**src/rtl/hazard_scoreboard.sv**
```systemverilog
// Per-register pending-latency scoreboard for ID-stage RAW/WAW hazard detection.
// Optional perf counters are enabled by defining HAZARD_PERF_EN.
module hazard_scoreboard #(
    parameter int REG_ADDR_W = 5,
    parameter int NUM_SRC    = 2,
    parameter int MAX_LAT    = 4,
    localparam int CW        = $clog2(MAX_LAT + 1),
    localparam int NREG      = 2 ** REG_ADDR_W
) (
    input  logic                          clk_i,
    input  logic                          rst_i,
    input  logic                          id_valid_i,
    input  logic [NUM_SRC*REG_ADDR_W-1:0] id_rs_i,
    input  logic [NUM_SRC-1:0]            id_rs_use_i,
    input  logic                          id_we_i,
    input  logic [REG_ADDR_W-1:0]         id_rd_i,
    input  logic [CW-1:0]                 id_lat_i,
    input  logic                          flush_i,
    output logic                          stall_o,
    output logic                          pc_write_o,
    output logic                          if_id_write_o,
    output logic                          bubble_o,
`ifdef HAZARD_PERF_EN
    output logic [31:0]                   perf_stall_cnt_o,
    output logic [15:0]                   perf_waw_cnt_o,
`endif
    output logic [NUM_SRC-1:0]            haz_src_o
);

    logic [CW-1:0]      cnt_reg [NREG];
    logic [CW-1:0]      lat_eff;
    logic [NUM_SRC-1:0] raw;
    logic               waw;
    logic               hazard;
    logic               issue;

    assign lat_eff = (id_lat_i > CW'(MAX_LAT)) ? CW'(MAX_LAT) : id_lat_i;

    generate
        for (genvar gi = 0; gi < NUM_SRC; gi++) begin : g_src
            logic [REG_ADDR_W-1:0] rs;
            assign rs      = id_rs_i[gi*REG_ADDR_W +: REG_ADDR_W];
            assign raw[gi] = id_valid_i & id_rs_use_i[gi] & (rs != '0) & (cnt_reg[rs] != '0);
        end
    endgenerate

    // A younger write may not complete before an older in-flight write to the same rd.
    assign waw    = id_valid_i & id_we_i & (id_rd_i != '0) & (cnt_reg[id_rd_i] > lat_eff);
    assign hazard = ~flush_i & ((|raw) | waw);
    assign issue  = id_valid_i & ~flush_i & ~hazard;

    // Outputs are held inactive while reset is asserted.
    assign stall_o       = rst_i & hazard;
    assign pc_write_o    = ~stall_o;
    assign if_id_write_o = ~stall_o;
    assign bubble_o      = rst_i & (hazard | flush_i);
    assign haz_src_o     = (rst_i & ~flush_i) ? raw : '0;

    always_ff @(posedge clk_i) begin
        if (!rst_i) begin
            for (int r = 0; r < NREG; r++) begin
                cnt_reg[r] <= '0;
            end
        end else begin
            for (int r = 0; r < NREG; r++) begin
                // A fresh issue to r overrides the countdown; x0 is never recorded.
                if (issue && id_we_i && (r != 0) && (id_rd_i == REG_ADDR_W'(r))) begin
                    cnt_reg[r] <= lat_eff;
                end else if (cnt_reg[r] != '0) begin
                    cnt_reg[r] <= cnt_reg[r] - CW'(1);
                end
            end
        end
    end

`ifdef HAZARD_PERF_EN
    always_ff @(posedge clk_i) begin
        if (!rst_i) begin
            perf_stall_cnt_o <= '0;
            perf_waw_cnt_o   <= '0;
        end else begin
            if (stall_o && (perf_stall_cnt_o != '1)) begin
                perf_stall_cnt_o <= perf_stall_cnt_o + 32'd1;
            end
            if (waw && stall_o && (perf_waw_cnt_o != '1)) begin
                perf_waw_cnt_o <= perf_waw_cnt_o + 16'd1;
            end
        end
    end
`endif

endmodule

```
**config.mk**
```make
export PLATFORM = ihp-sg13g2
export DESIGN_NAME = hazard_scoreboard
export DESIGN_NICKNAME = d
export VERILOG_FILES = /design/src/rtl/hazard_scoreboard.sv
export SDC_FILE = /design/constraint.sdc
export NUM_CORES = 1
export LEC_CHECK = 0
export BUFFER_PORTS_ARGS = -buffer_cell sg13g2_buf_2
export CAP_MARGIN = 25
export CORE_ASPECT_RATIO = 1.75
export CORE_MARGIN = 22
export CORE_UTILIZATION = 40
export CTS_CLUSTER_DIAMETER = 100
export DETAILED_ROUTE_END_ITERATION = 12
export SLEW_MARGIN = 0
export SYNTH_ARGS = -nofsm -noshare
export SYNTH_HDL_FRONTEND = slang
export SYNTH_SLANG_ARGS = --single-unit
```
**constraint.sdc**
```tcl
create_clock -name clk_i -period 2.6 [get_ports clk_i]
set_input_delay 0.52 -clock clk_i [delete_from_list [all_inputs] [get_ports clk_i]]
set_output_delay 0.52 -clock clk_i [all_outputs]
set_load 0.005 [all_outputs]
```
; Word level (Yosys, flattened, before mapping)
; Memories as Yosys holds them, arrays and structs flattened.
; Index checks and enable logic that the tools add are counted.
; W data, S select, Z words.
[word_totals]
mem_count = 1
input_bits = 25
regBits = 0
mem_bits_rw = 96
elab_cells = 505
output_inout_bits = 6
[classes]
n_bitwise = 83
n_lt_le_gt_ge = 2
reduce_logical = 70
n_eq_ne = 31
add_sub_neg = 32
muxes = 286
[memory_table]
columns = name, depth, width, read_ports, rd_ports_with_merged_regs, wr, line
row1 = cnt_reg, 32, 3, 35, 0, 32, 30  ; logic [CW-1:0] cnt_reg [NREG];
[op_table]
columns = operator, count
row1 = $mux W1, 221
row2 = $mux W3, 64
row3 = $reduce_bool A3 Y1, 34
row4 = $sub A3 B1 Y3 const B, 32
row5 = $eq A5 B5 Y1 const B, 16
row6 = $or A1 B1 Y1, 65
row7 = $eq A5 B4 Y1 const B, 8
row8 = $logic_and A1 B1 Y1, 32
row9 = $eq A5 B3 Y1 const B, 4
row10 = $and A1 B1 Y1, 15
row11 = $reduce_bool A5 Y1, 3
row12 = $eq A5 B2 Y1 const B, 2
row13 = $eq A5 B1 Y1 const B, 1
row14 = $gt A3 B3 Y1, 1
row15 = $gt A3 B3 Y1 const B, 1
row16 = $not A1 Y1, 3
row17 = $mux W2, 1
row18 = $reduce_or A2 Y1, 1

; Depth between registers and ports, before layout
; Gate-level depths: netlist of run 1.
[logic_depth]
word_depth = 15
ltp_mapped = 14
mapped_depth_nobuf = 8

; Worst setup path before layout of run 1
; No wires, ideal clock.
[synth_path]
path_type = input to output
start = in id_rd_i[1]
end = out pc_write_o
required_ns = 2.080
arrival_time_ns = 1.918
slack_ns = 0.162
n_path_buf = 5
cell_stages = 13
cell_sequence = buf_8 -> buf_16 -> mux4_1 -> a22oi_1 -> a21oi_2 -> o21ai_1 -> nand3_1 -> a221oi_1 -> buf_4 -> buf_8 -> nor2b_1 -> or2_1 -> buf_1
[synth_between]
elab_chain_cells = 7
elab_cells_between_ends = 9
cone_classes = order compare: 1 / bitwise: 6 / reduce/logical: 1 / memory: 1
[synth_lines]
columns = element, line
row1 = start: declaration, 16  ; input logic [REG_ADDR_W-1:0] id_rd_i,
row2 = $mem_v2 Z32 W3 / $reduce_bool A5 Y1 (equally long branches), -
row3 = $gt A3 B3 Y1 / $and A1 B1 Y1 (equally long branches), 48  ; assign waw = id_valid_i & id_we_i & (id_rd_i != '0) & (cnt_reg[id_rd_i] > lat_eff);
row4 = $and A1 B1 Y1 *, 48
row5 = $or A1 B1 Y1 *, 49  ; assign hazard = ~flush_i & ((|raw) | waw);
row6 = $and A1 B1 Y1 *, 49
row7 = $and A1 B1 Y1 *, 53  ; assign stall_o = rst_i & hazard;
row8 = $not A1 Y1 *, -
row9 = end: declaration, 20  ; output logic pc_write_o,
; Mark *: on every way between the ends. The rest lies on a longest branch, timed or not.

; Worst setup path after layout of run 1
[layout_path]
start = in id_rd_i[0]
end = out if_id_write_o
[layout_between]
elab_chain_cells = 7
elab_cells_between_ends = 9
cone_classes = order compare: 1 / bitwise: 6 / reduce/logical: 1 / memory: 1
[layout_lines]
columns = element, line
row1 = $mem_v2 Z32 W3 / $reduce_bool A5 Y1 (equally long branches), -
row2 = $gt A3 B3 Y1 / $and A1 B1 Y1 (equally long branches), 48
row3 = $and A1 B1 Y1 *, 48
row4 = $or A1 B1 Y1 *, 49
row5 = $and A1 B1 Y1 *, 49
row6 = $and A1 B1 Y1 *, 53
row7 = $not A1 Y1 *, 55  ; assign if_id_write_o = ~stall_o;
row8 = end: declaration, 21  ; output logic if_id_write_o,
; Marks and branches as above.

==> results of run 1 <==
through the flow:
stage               cells  utilization  setup slack [ns]  hold slack, ns  instance area (um2)
floorplan             851            -            0.1622          0.2705                13090
global placement      902       0.4362           -0.1075          0.3138                13370
detailed placement    902       0.4362           -0.1315          0.3192                13370
CTS                   919       0.4608          0.002831          0.3291                14130
global route          923       0.4648          -0.03394          0.3461                14250
finish                923       0.4648           0.02174          0.3298                14250
worst max path at each step:
| stage | endpoint | cells past startpoint | slack [ns] | startpoint |
|---|---|---|---|---|
| 2_1_floorplan | pc_write_o | 13 | 0.16 | id_rd_i[1] |
| 4_1_cts | if_id_write_o | 11 | 0.003 | id_rd_i[0] |
| 5_1_grt | pc_write_o | 11 | -0.03 | id_rd_i[0] |
| 6_report | if_id_write_o | 11 | 0.02 | id_rd_i[0] |
| 3_5_place_dp | cnt_reg[17][2]$_DFFE_PP_ | 14 | -0.13 | id_rd_i[0] |
| 3_3_place_gp | cnt_reg[28][2]$_SDFFCE_PN0P_ | 14 | -0.11 | id_rd_i[0] |
layer usage:
layer	vias to the layer above	global-route usage	routed length, um
Metal1	3041	-	-
Metal2	2949	0.2369	16210
Metal3	308	0.1114	11380
Metal4	2	0.01230	2998
Metal5	-	0	10
report_power, final:
part,switching (mW),internal [mW]
clock network,0.463,0.921
logic,0.146,0.122
registers,0.00169,2.00
total,0.611,3.04
repair_timing:
action | in CTS | in global routing
resized for setup | 1 | 11
setup buffers | 0 | 4
setup endpoints to repair | 3 | 4
pin swaps | 0 | 7
cell usage in the layout (no fill, tap or decap), drive strengths merged, types with 11 or more instances in the layout:
cell type  instances
nor2              54
buf              132
or2               35
tiehi             96
nand3             62
nand2             64
inv               41
o21ai             65
mux4              36
and2              35
dfrbpq            96
a21oi             11
nor3              68
mux2              67
kinds of logic after synthesis:
kind of cell,count (synthesis),synth area share
mux,103,0.2087
other cells,1,0.0005853
simple gates,363,0.2587
flops,96,0.3793
buf+inv,101,0.08048
compound gates,92,0.07226
Yosys cell counts, drive strengths merged:
master	count
nand3b	5
a221oi	7
and4	4
a22oi	8
nand2b	7
nand3	62
a21o	1
nand2	64
mux2	67
or4	1
and3	4
buf	60
a21oi	11
mux4	36
nor4	10
tiehi	1
nor2	54
or2	35
nand4	4
nor3	68
or3	4
and2	35
o21ai	65
dfrbpq	96
inv	41
nor2b	6
area by class of cell:
cell class,count,area [um2]
multi-input combinational,558,6717
sequential,96,4703
fill,1861,16410
inverter,41,226.8
tie,96,696.7
timing repair buffer,115,1156
clock buffer,17,749.3
tightest hold or removal path: stages (launching register included):
cell      delay [ns]
dfrbpq_1        0.19
nand3_1         0.05
o21ai_1         0.05
==> summary.log, run 1 <==
qor: status.outcome complete, but fails checks
qor: status.failed_checks fanout limit
qor: worst_hold_path.hold_path_end cnt_reg[1][2]$_SDFFCE_PN0P_
qor: drt.iteration_0_drc_count_of_the_detailed_router 446
qor: critical_path.worst-r2r-cell-count 12
qor: timing.timing.setup.tns 0 ns
qor: logic_synthesis.synth_cells 756
qor: clock_network.ctsHtreeMaxLevel 4
qor: run.max_cap_viol_count 0
qor: finish.synthToLayoutAreaGrowth 14.91%
qor: finish.post_route_cells_drive_above_1_share 0.08776
qor: critical_path.critical_path_arrival 2.06 ns
qor: clock_network.clock_tree.buffer_depth 2
qor: power_and_ir_drop.cellLeakagePower 1089 nW
qor: finish.insertedDiodeCount 0
qor: logic_synthesis.yosysWarnings 1
qor: logic_synthesis.synth-seq-area-share 0.3793
qor: critical_path.cp-end-kind output pin
qor: worst_hold_path.worstHoldStart cnt_reg[1][2]$_SDFFCE_PN0P_
qor: grt.grt_antenna_before_repair 0
qor: floorplan.fp.dieH 276.9 um
qor: timing.finalMaxSlewViolations 0
qor: timing.finalClockSkew 0.008790 ns
qor: drt.wirelength 30600 um
qor: critical_path.cpPeakStageDelay 0.24 ns
qor: critical_path.cp.buffers_inverters 3
qor: finish.fin_nets 950
qor: grt.grt_max_degree 17
qor: drt.drc_errors 0
qor: critical_path.critical_path.reg2reg.endpoint cnt_reg[17][2]$_DFFE_PP_
qor: timing.peak_clock_frequency_supported_by_timing 387.9 MHz
qor: drt.via_per_instance_ratio 6.826
qor: critical_path.worst_path_most_repeated_cell a21oi_2
qor: place.port-buffer-count 30
qor: timing.fanout_violations 1
qor: clock_network.cts_tree built
qor: critical_path.r2r_start cnt_reg[6][0]$_SDFFCE_PN0P_
qor: critical_path.regToRegSetupSlack 0.26 ns
qor: timing.rsz0062_at_grt yes
qor: finish.largest_reg_flops 96
qor: grt.first_pass_grt_wire_length 45700 um
qor: logic_synthesis.synth_top_cell_area_share 0.3793
qor: clock_network.total_clock_buffers_created_by_cts 17
qor: place.gpl.final_weighted_congestion 0.5556
qor: grt.first_global_vias 5985
qor: timing.max_slew.worst_pin.slew 0.3897 ns
qor: grt.overall_global_routing_usage 0.08619
qor: worst_hold_path.hold_depth 2
qor: drt.routed_wire_length_per_instance 33.15 um
qor: floorplan.tapcell.inserted 0
qor: clock_network.cts_num_sinks 96
qor: timing.max-slew-margin-rel 0.8446
qor: logic_synthesis.synth.top_cells.by_area dfrbpq_1, mux4_1, mux2_1
qor: worst_hold_path.holdCritPathClass register to register
qor: power_and_ir_drop.pwr_density_cell 256.6 nW/um2
qor: drt.ant_nets 0
qor: critical_path.path_delay_family compound AO/OA/AOI/OAI gates
qor: logic_synthesis.ys_ff_latch 96
qor: floorplan.rows 61
qor: drt.vias 6300
qor: critical_path.crit_path_class input port to output pin
qor: logic_synthesis.count_of_different_cell_masters_after_synthesis 35
qor: critical_path.cp_max_fo 7
qor: floorplan.die-area 49040 um2
qor: floorplan.floorplan.initialDensity 0.4045
qor: clock_network.clock_tree.root_cell buf_8
qor: floorplan.floorplan.core_area 30660 um2
qor: timing.period_utilization 0.9916
qor: timing.setup-violations-final 0
qor: critical_path.timing.critical_path.cells buf_4 > buf_16 > mux4_1 > a22oi_1 > a21oi_2 > a21oi_2 > nand3_1 > a221oi_1 > nor2b_2 > or2_1 > buf_2
qor: logic_synthesis.syn-cell-area 12400 um2
qor: timing.timing_hold_violations_final 0
qor: drt.drt_pass1_iterations 4
qor: clock_network.clk_latency 0.30 ns
qor: logic_synthesis.synthDominantAreaCellType dfrbpq_1
qor: critical_path.required 2.08 ns
qor: floorplan.die-width 177.1 um
qor: power_and_ir_drop.total_power 3.656 mW
qor: grt.gr-total-overflow 0
qor: logic_synthesis.syn_avg_cell_area 16.40 um2
qor: critical_path.startpoint_type input port
qor: floorplan.boundaryPins 31
qor: place.place.detailed.hpwl 24980 um
qor: critical_path.timing.critical_path.slowest_stage_cell mux4_1
qor: clock_network.hold_buffers 0
qor: timing.layout_min_cycle_time 2.578 ns
qor: clock_network.clk_pin_slew 0.03 ns
qor: power_and_ir_drop.max-vdd-ir-drop 2.099 mV
Note: power is estimated with default switching activity, not from simulation.
==> run 2: changes to the inputs <==
==> constraint.sdc (replaced) <==
create_clock -name clk_i -period 2.6 [get_ports clk_i]
set_input_delay 0.26 -clock clk_i [delete_from_list [all_inputs] [get_ports clk_i]]
set_output_delay 0.26 -clock clk_i [all_outputs]
set_load 0.005 [all_outputs]
==> run 2 against run 1 <==
Against the previous run:
- the run still ends with fanout limit unresolved
- sequential share of layout area is 0.87 points higher
- clock skew is 0.00089 ns lower
- highest routed layer is now Metal4
- largest power group unchanged
- global-route usage is 0.28 points lower
- non-clock buffer count is 21 lower
- flip-flop and latch count stayed put
- utilization is 1.2 points lower
- sequential power hardly changed
==> summary.log, run 2 (synthesis results as in run 1) <==
qor: finish.insertedDiodeCount 0 [unchanged]
qor: grt.first_pass_grt_wire_length 44290 um [-3.1%]
qor: critical_path.critical_path_arrival 2.14 ns [+0.08 ns]
qor: power_and_ir_drop.total_power 3.630 mW [-0.72%]
qor: clock_network.total_clock_buffers_created_by_cts 17 [unchanged]
qor: timing.hold_ws 0.2298 ns [-0.09995 ns]
qor: finish.largest_reg_flops 96 [unchanged]
qor: clock_network.cts_tree built
qor: status.failed_checks fanout limit
qor: worst_hold_path.hold_depth 3 [+1]
qor: clock_network.ctsHtreeMaxLevel 4 [unchanged]
qor: finish.fill_cells 1866 [+0.27%]
qor: floorplan.boundaryPins 31 [unchanged]
qor: clock_network.clock_tree.root_cell buf_8
qor: timing.timing.setup.tns 0 ns [unchanged]
qor: floorplan.fp.dieH 276.9 um [unchanged]
qor: finish.most-common-layout-cells dfrbpq_1, tiehi, mux2_1
qor: finish.fin_nets 929 [-2.2%]
qor: clock_network.cts_num_sinks 96 [unchanged]
qor: timing.setup_slack 0.2041 ns [+0.1824 ns]
qor: critical_path.required 2.34 ns [+0.26 ns]
qor: place.dpl_worst_slack 0.2254 ns [+0.3569 ns]
qor: drt.vias 6138 [-2.6%]
qor: critical_path.crit_path_class register to output pin
qor: timing.finalClockSkew 0.007897 ns [-0.0008928 ns]
qor: timing.peak_clock_frequency_supported_by_timing 417.4 MHz [+7.6%]
qor: finish.area_occupied_by_multi_input_gates 6699 um2 [-0.27%]
qor: grt.first_global_vias 5796 [-3.2%]
qor: timing.period_utilization 0.9215 [-0.07015]
qor: finish.final_core_density 0.4528 [-0.01195]
qor: timing.fanout_violations 1 [unchanged]
qor: drt.via_per_instance_ratio 6.805 [-0.30%]
qor: drt.drc_errors 0 [unchanged]
qor: drt.routed_wire_length_per_instance 33.34 um [+0.56%]
qor: clock_network.hold_buffers 0 [unchanged]
qor: power_and_ir_drop.max-vdd-ir-drop 8.693 mV [+310%]
qor: worst_hold_path.holdCritPathClass input port to register
qor: place.gpl.final_weighted_congestion 0.5478 [-1.4%]
qor: drt.drt_pass1_iterations 4 [unchanged]
qor: drt.ant_nets 0 [unchanged]
qor: power_and_ir_drop.cellLeakagePower 1106 nW [+1.6%]
qor: place.place.detailed.hpwl 24470 um [-2.0%]
qor: floorplan.tapcell.inserted 0 [unchanged]
qor: floorplan.rows 61 [unchanged]
qor: timing.layout_min_cycle_time 2.396 ns [-0.1824 ns]
qor: run.max_cap_viol_count 0 [unchanged]
qor: power_and_ir_drop.pwr_density_cell 261.5 nW/um2 [+1.9%]
qor: timing.finalMaxSlewViolations 0 [unchanged]
qor: grt.grt_max_degree 17 [unchanged]
qor: drt.wirelength 30070 um [-1.7%]
qor: floorplan.die-area 49040 um2 [unchanged]
qor: grt.grt_antenna_before_repair 0 [unchanged]
qor: clock_network.clock_tree.buffer_depth 2 [unchanged]
qor: critical_path.cp-end-kind output pin
qor: grt.overall_global_routing_usage 0.08337 [-0.002820]
qor: finish.synthToLayoutAreaGrowth 11.96%
qor: floorplan.die-width 177.1 um [unchanged]
qor: floorplan.floorplan.initialDensity 0.4045 [unchanged]
qor: timing.max_slew.worst_pin.slew 0.5438 ns [+0.1540 ns]
qor: clock_network.clk_latency 0.30 ns [about the same]
qor: finish.post_route_cells_drive_above_1_share 0.07650 [-0.01126]
qor: status.outcome complete, but fails checks
qor: finish.regArea 4703 um2 [unchanged]
qor: critical_path.worst-r2r-cell-count 10 [-2]
qor: floorplan.floorplan.core_area 30660 um2 [unchanged]
qor: grt.gr-total-overflow 0 [unchanged]
qor: clock_network.clk_pin_slew 0.03 ns [about the same]
qor: timing.setup-violations-final 0 [unchanged]
qor: critical_path.startpoint_type register
qor: place.port-buffer-count 30 [unchanged]
qor: drt.iteration_0_drc_count_of_the_detailed_router 476 [+6.7%]
qor: timing.rsz0062_at_grt no
qor: timing.timing_hold_violations_final 0 [unchanged]
qor: timing.max-slew-margin-rel 0.7831 [-0.06142]
qor: critical_path.cp_max_fo 8 [+1]
run 2: path summary, 6_finish.rpt:
check        slack [ns]                      endpoint                         start
max reg2reg        0.42  cnt_reg[14][1]$_SDFFCE_PN0P_  cnt_reg[23][0]$_SDFFCE_PN0P_
min reg2reg        0.32   cnt_reg[1][2]$_SDFFCE_PN0P_   cnt_reg[1][2]$_SDFFCE_PN0P_
max                0.20                 if_id_write_o  cnt_reg[23][0]$_SDFFCE_PN0P_
min                0.23  cnt_reg[23][2]$_SDFFCE_PN0P_                         rst_i
run 2: what timing repair did:
item,CTS,global route
resized for setup,0,1
setup buffers,0,0
endpoints found under the setup margin,0,3
run 2: layout make-up:
cell class,instances,share of cell area
Sequential cell,96,0.3388
Inverter,41,0.01634
Multi-Input combinational cell,558,0.4826
Timing Repair Buffer,94,0.05816
Tie cell,96,0.05019
Clock buffer,17,0.05398
run 2: power by group:
part           switching (mW)  internal (mW)  total (mW)
clock                   0.459          0.921        1.38
combinational           0.140          0.106       0.246
sequential            0.00177           2.00        2.00
run 2: worst max-delay path, stage by stage, from the launching register on:
cell      delay [ns]
dfrbpq_1        0.21
nor3_1          0.18
mux4_1          0.25
nor2b_1         0.05
nor4_1          0.24
nor4_1          0.17
a221oi_1        0.14
buf_1           0.19
nor2b_1         0.20
or2_1           0.11
buf_2           0.08
run 2: per-layer routing:
layer,track usage,vias up,wire length (um)
Metal5,0,-,0
Metal3,0.1078,296,11250
Metal4,0.009547,0,2834
Metal1,-,3004,-
Metal2,0.2315,2838,15980
run 2: per-stage QoR:
step,instances,instance area (um2)
floorplan,851,13090
global placement,885,13130
detailed placement,885,13130
CTS,902,13870
global route,902,13880
finish,902,13880
==> run 3: changes to the inputs <==
--- a/config.mk
+++ b/config.mk
@@ -5,7 +5,7 @@
 export SDC_FILE = /design/constraint.sdc
 export NUM_CORES = 1
 export LEC_CHECK = 0
-export BUFFER_PORTS_ARGS = -buffer_cell sg13g2_buf_2
+export BUFFER_PORTS_ARGS = -buffer_cell sg13g2_buf_1
 export CAP_MARGIN = 25
 export CORE_ASPECT_RATIO = 1.75
 export CORE_MARGIN = 22
==> run 3 against run 2 <==
Against the previous run:
- the run still ends with fanout limit unresolved
- clock-buffer cell count unchanged
- final cell count up 0.33%
- worst setup slack better by 0.040 ns
- via count up 1.6%
- highest routed layer is now Metal5
- clock skew up 0.0021 ns
- critical path depth unchanged
==> summary.log, run 3 (synthesis results as in run 1) <==
qor: status.outcome complete, but fails checks
qor: status.failed_checks fanout limit
qor: timing.finalMaxSlewViolations 0 [unchanged]
qor: floorplan.floorplan.initialDensity 0.4045 [unchanged]
qor: critical_path.r2r_start cnt_reg[3][0]$_SDFFCE_PN0P_
qor: floorplan.boundaryPins 31 [unchanged]
qor: worst_hold_path.hold_path_end cnt_reg[0][0]$_SDFFCE_PN0P_
qor: place.placed_cells_incl_taps 888 [+0.34%]
qor: finish.final_core_density 0.4515 [-0.001302]
qor: clock_network.clk_latency 0.31 ns [about the same]
qor: finish.largest_reg_flops 96 [unchanged]
qor: clock_network.clk_pin_slew 0.03 ns [about the same]
qor: timing.peak_clock_frequency_supported_by_timing 424.6 MHz [+1.7%]
qor: clock_network.clock_tree.buffer_depth 2 [unchanged]
qor: floorplan.tapcell.inserted 0 [unchanged]
qor: finish.synthToLayoutAreaGrowth 11.63%
qor: timing.max-slew-margin-rel 0.6663 [-0.1168]
qor: clock_network.cts_num_sinks 96 [unchanged]
qor: timing.layout_min_cycle_time 2.355 ns [-0.04044 ns]
qor: floorplan.rows 61 [unchanged]
qor: grt.first_pass_grt_wire_length 44500 um [+0.47%]
qor: critical_path.critical_path.reg2reg.endpoint cnt_reg[9][0]$_SDFFCE_PN0P_
qor: power_and_ir_drop.pwr_density_cell 261.4 nW/um2 [about the same]
qor: place.place.detailed.hpwl 24650 um [+0.74%]
qor: floorplan.floorplan.core_area 30660 um2 [unchanged]
qor: clock_network.post_cts_resized 0 [unchanged]
qor: place.port-buffer-count 30 [unchanged]
qor: worst_hold_path.holdCritPathClass register to register
qor: place.dpl_worst_slack 0.1735 ns [-0.05197 ns]
qor: timing.finalClockSkew 0.009993 ns [+0.002096 ns]
qor: finish.most-common-layout-cells dfrbpq_1, tiehi, buf_1
qor: timing.fanout_violations 1 [unchanged]
qor: timing.timing.setup.tns 0 ns [unchanged]
qor: drt.drt_pass1_iterations 5 [+1]
qor: timing.rsz0062_at_grt no
qor: finish.final_cells 905 [+0.33%]
qor: critical_path.startpoint_type register
qor: drt.drc_errors 0 [unchanged]
qor: worst_hold_path.hold_depth 1 [-2]
qor: grt.gr-total-overflow 0 [unchanged]
qor: critical_path.worst-r2r-cell-count 10 [unchanged]
qor: timing.setup-violations-final 0 [unchanged]
qor: grt.overall_global_routing_usage 0.08363 [+0.0002619]
qor: drt.iteration_0_drc_count_of_the_detailed_router 476 [unchanged]
qor: timing.max_slew.worst_pin.slew 0.8366 ns [+0.2929 ns]
qor: drt.vias 6239 [+1.6%]
qor: critical_path.crit_path_class register to output pin
qor: finish.fill_cells 1883 [+0.91%]
qor: drt.via_per_instance_ratio 6.894 [+1.3%]
qor: finish.post_route_cells_drive_above_1_share 0.04420 [-0.03230]
qor: timing.period_utilization 0.9059 [-0.01555]
qor: grt.grt_antenna_before_repair 0 [unchanged]
qor: timing.timing_hold_violations_final 0 [unchanged]
qor: grt.grt_max_degree 17 [unchanged]
qor: finish.fin_nets 932 [+0.32%]
qor: critical_path.required 2.34 ns [about the same]
qor: floorplan.die-width 177.1 um [unchanged]
qor: drt.ant_nets 0 [unchanged]
qor: run.max_cap_viol_count 0 [unchanged]
qor: floorplan.fp.dieH 276.9 um [unchanged]
qor: grt.first_global_vias 5927 [+2.3%]
qor: clock_network.hold_buffers 0 [unchanged]
qor: critical_path.cp_max_fo 8 [unchanged]
qor: timing.setup_slack 0.2446 ns [+0.04044 ns]
qor: clock_network.cts_tree built
qor: clock_network.ctsHtreeMaxLevel 4 [unchanged]
qor: drt.wirelength 29850 um [-0.73%]
qor: critical_path.cp-end-kind output pin
qor: finish.insertedDiodeCount 0 [unchanged]
qor: floorplan.die-area 49040 um2 [unchanged]
qor: power_and_ir_drop.max-vdd-ir-drop 3.975 mV [-54%]
qor: clock_network.total_clock_buffers_created_by_cts 17 [unchanged]
qor: clock_network.cts.repair_timing.setup_buffer_count 0 [unchanged]
qor: drt.routed_wire_length_per_instance 32.99 um [-1.1%]
qor: critical_path.regToRegSetupSlack 0.44 ns [+0.02 ns]
qor: power_and_ir_drop.cellLeakagePower 1104 nW [-0.17%]
qor: clock_network.clock_tree.root_cell buf_8
qor: critical_path.critical_path_arrival 2.10 ns [-0.04 ns]
qor: worst_hold_path.worstHoldStart cnt_reg[0][0]$_SDFFCE_PN0P_
qor: place.gpl.final_weighted_congestion 0.5266 [-3.9%]
run 3: cell types whose count changed in the layout (fill, tap and decap cells not counted), sizes merged:
cell | previous run | this run
buf | 111 | 114
run 3: worst max-delay path, stage by stage, from the launching register on:
cell and delay, ns:
dfrbpq_1 0.22, nor3_1 0.21, mux2_1 0.15, nand3b_1 0.09, and4_1 0.11, or4_1 0.25, a221oi_1 0.20, buf_1 0.19
nor2b_2 0.18, or2_1 0.10, buf_1 0.08
run 3: routing by layer:
layer / up-vias / wire length, um / track usage
Metal5: - / 57 / 0
Metal2: 2905 / 15930 / 0.2339
Metal4: 4 / 2723 / 0.005416
Metal3: 326 / 11150 / 0.1101
Metal1: 3004 / - / -
run 3: worst max-delay path by stage:
stage / slack, ns / cells past startpoint / from / end
4_1_cts: 0.14 / 10 / cnt_reg[2][0]$_SDFFCE_PN0P_ / if_id_write_o
5_1_grt: 0.07 / 10 / cnt_reg[14][0]$_SDFFCE_PN0P_ / if_id_write_o
3_3_place_gp: 0.21 / 12 / id_rd_i[0] / cnt_reg[9][0]$_SDFFCE_PN0P_
6_report: 0.24 / 10 / cnt_reg[3][0]$_SDFFCE_PN0P_ / if_id_write_o
3_5_place_dp: 0.17 / 12 / id_rd_i[0] / cnt_reg[9][0]$_SDFFCE_PN0P_
2_1_floorplan: 0.68 / 13 / id_rd_i[1] / pc_write_o
run 3: area by class of cell:
cell class                      instances  area (um2)  share of cell area
Clock buffer                           17       749.3             0.05414
Inverter                               41       226.8             0.01638
Multi-Input combinational cell        558        6713              0.4850
Sequential cell                        96        4703              0.3398
Tie cell                               96       696.7             0.05033
Timing Repair Buffer                   97       753.0             0.05440
run 3: stage by stage:
stage | hold slack [ns] | power (mW) | cell area (um2)
5_1_grt | 0.3383 | 3.713 | 13840
2_1_floorplan | 0.2705 | 2.214 | 13090
3_5_place_dp | 0.3127 | 2.259 | 13070
4_1_cts | 0.3192 | 3.638 | 13820
3_3_place_gp | 0.3028 | 2.260 | 13070
6_report | 0.3263 | 3.618 | 13840
run 3: report_power, final:
part	internal (mW)	total [mW]	switching (mW)
logic	0.101	0.243	0.142
registers	2.00	2.00	0.00168
clock network	0.921	1.37	0.449
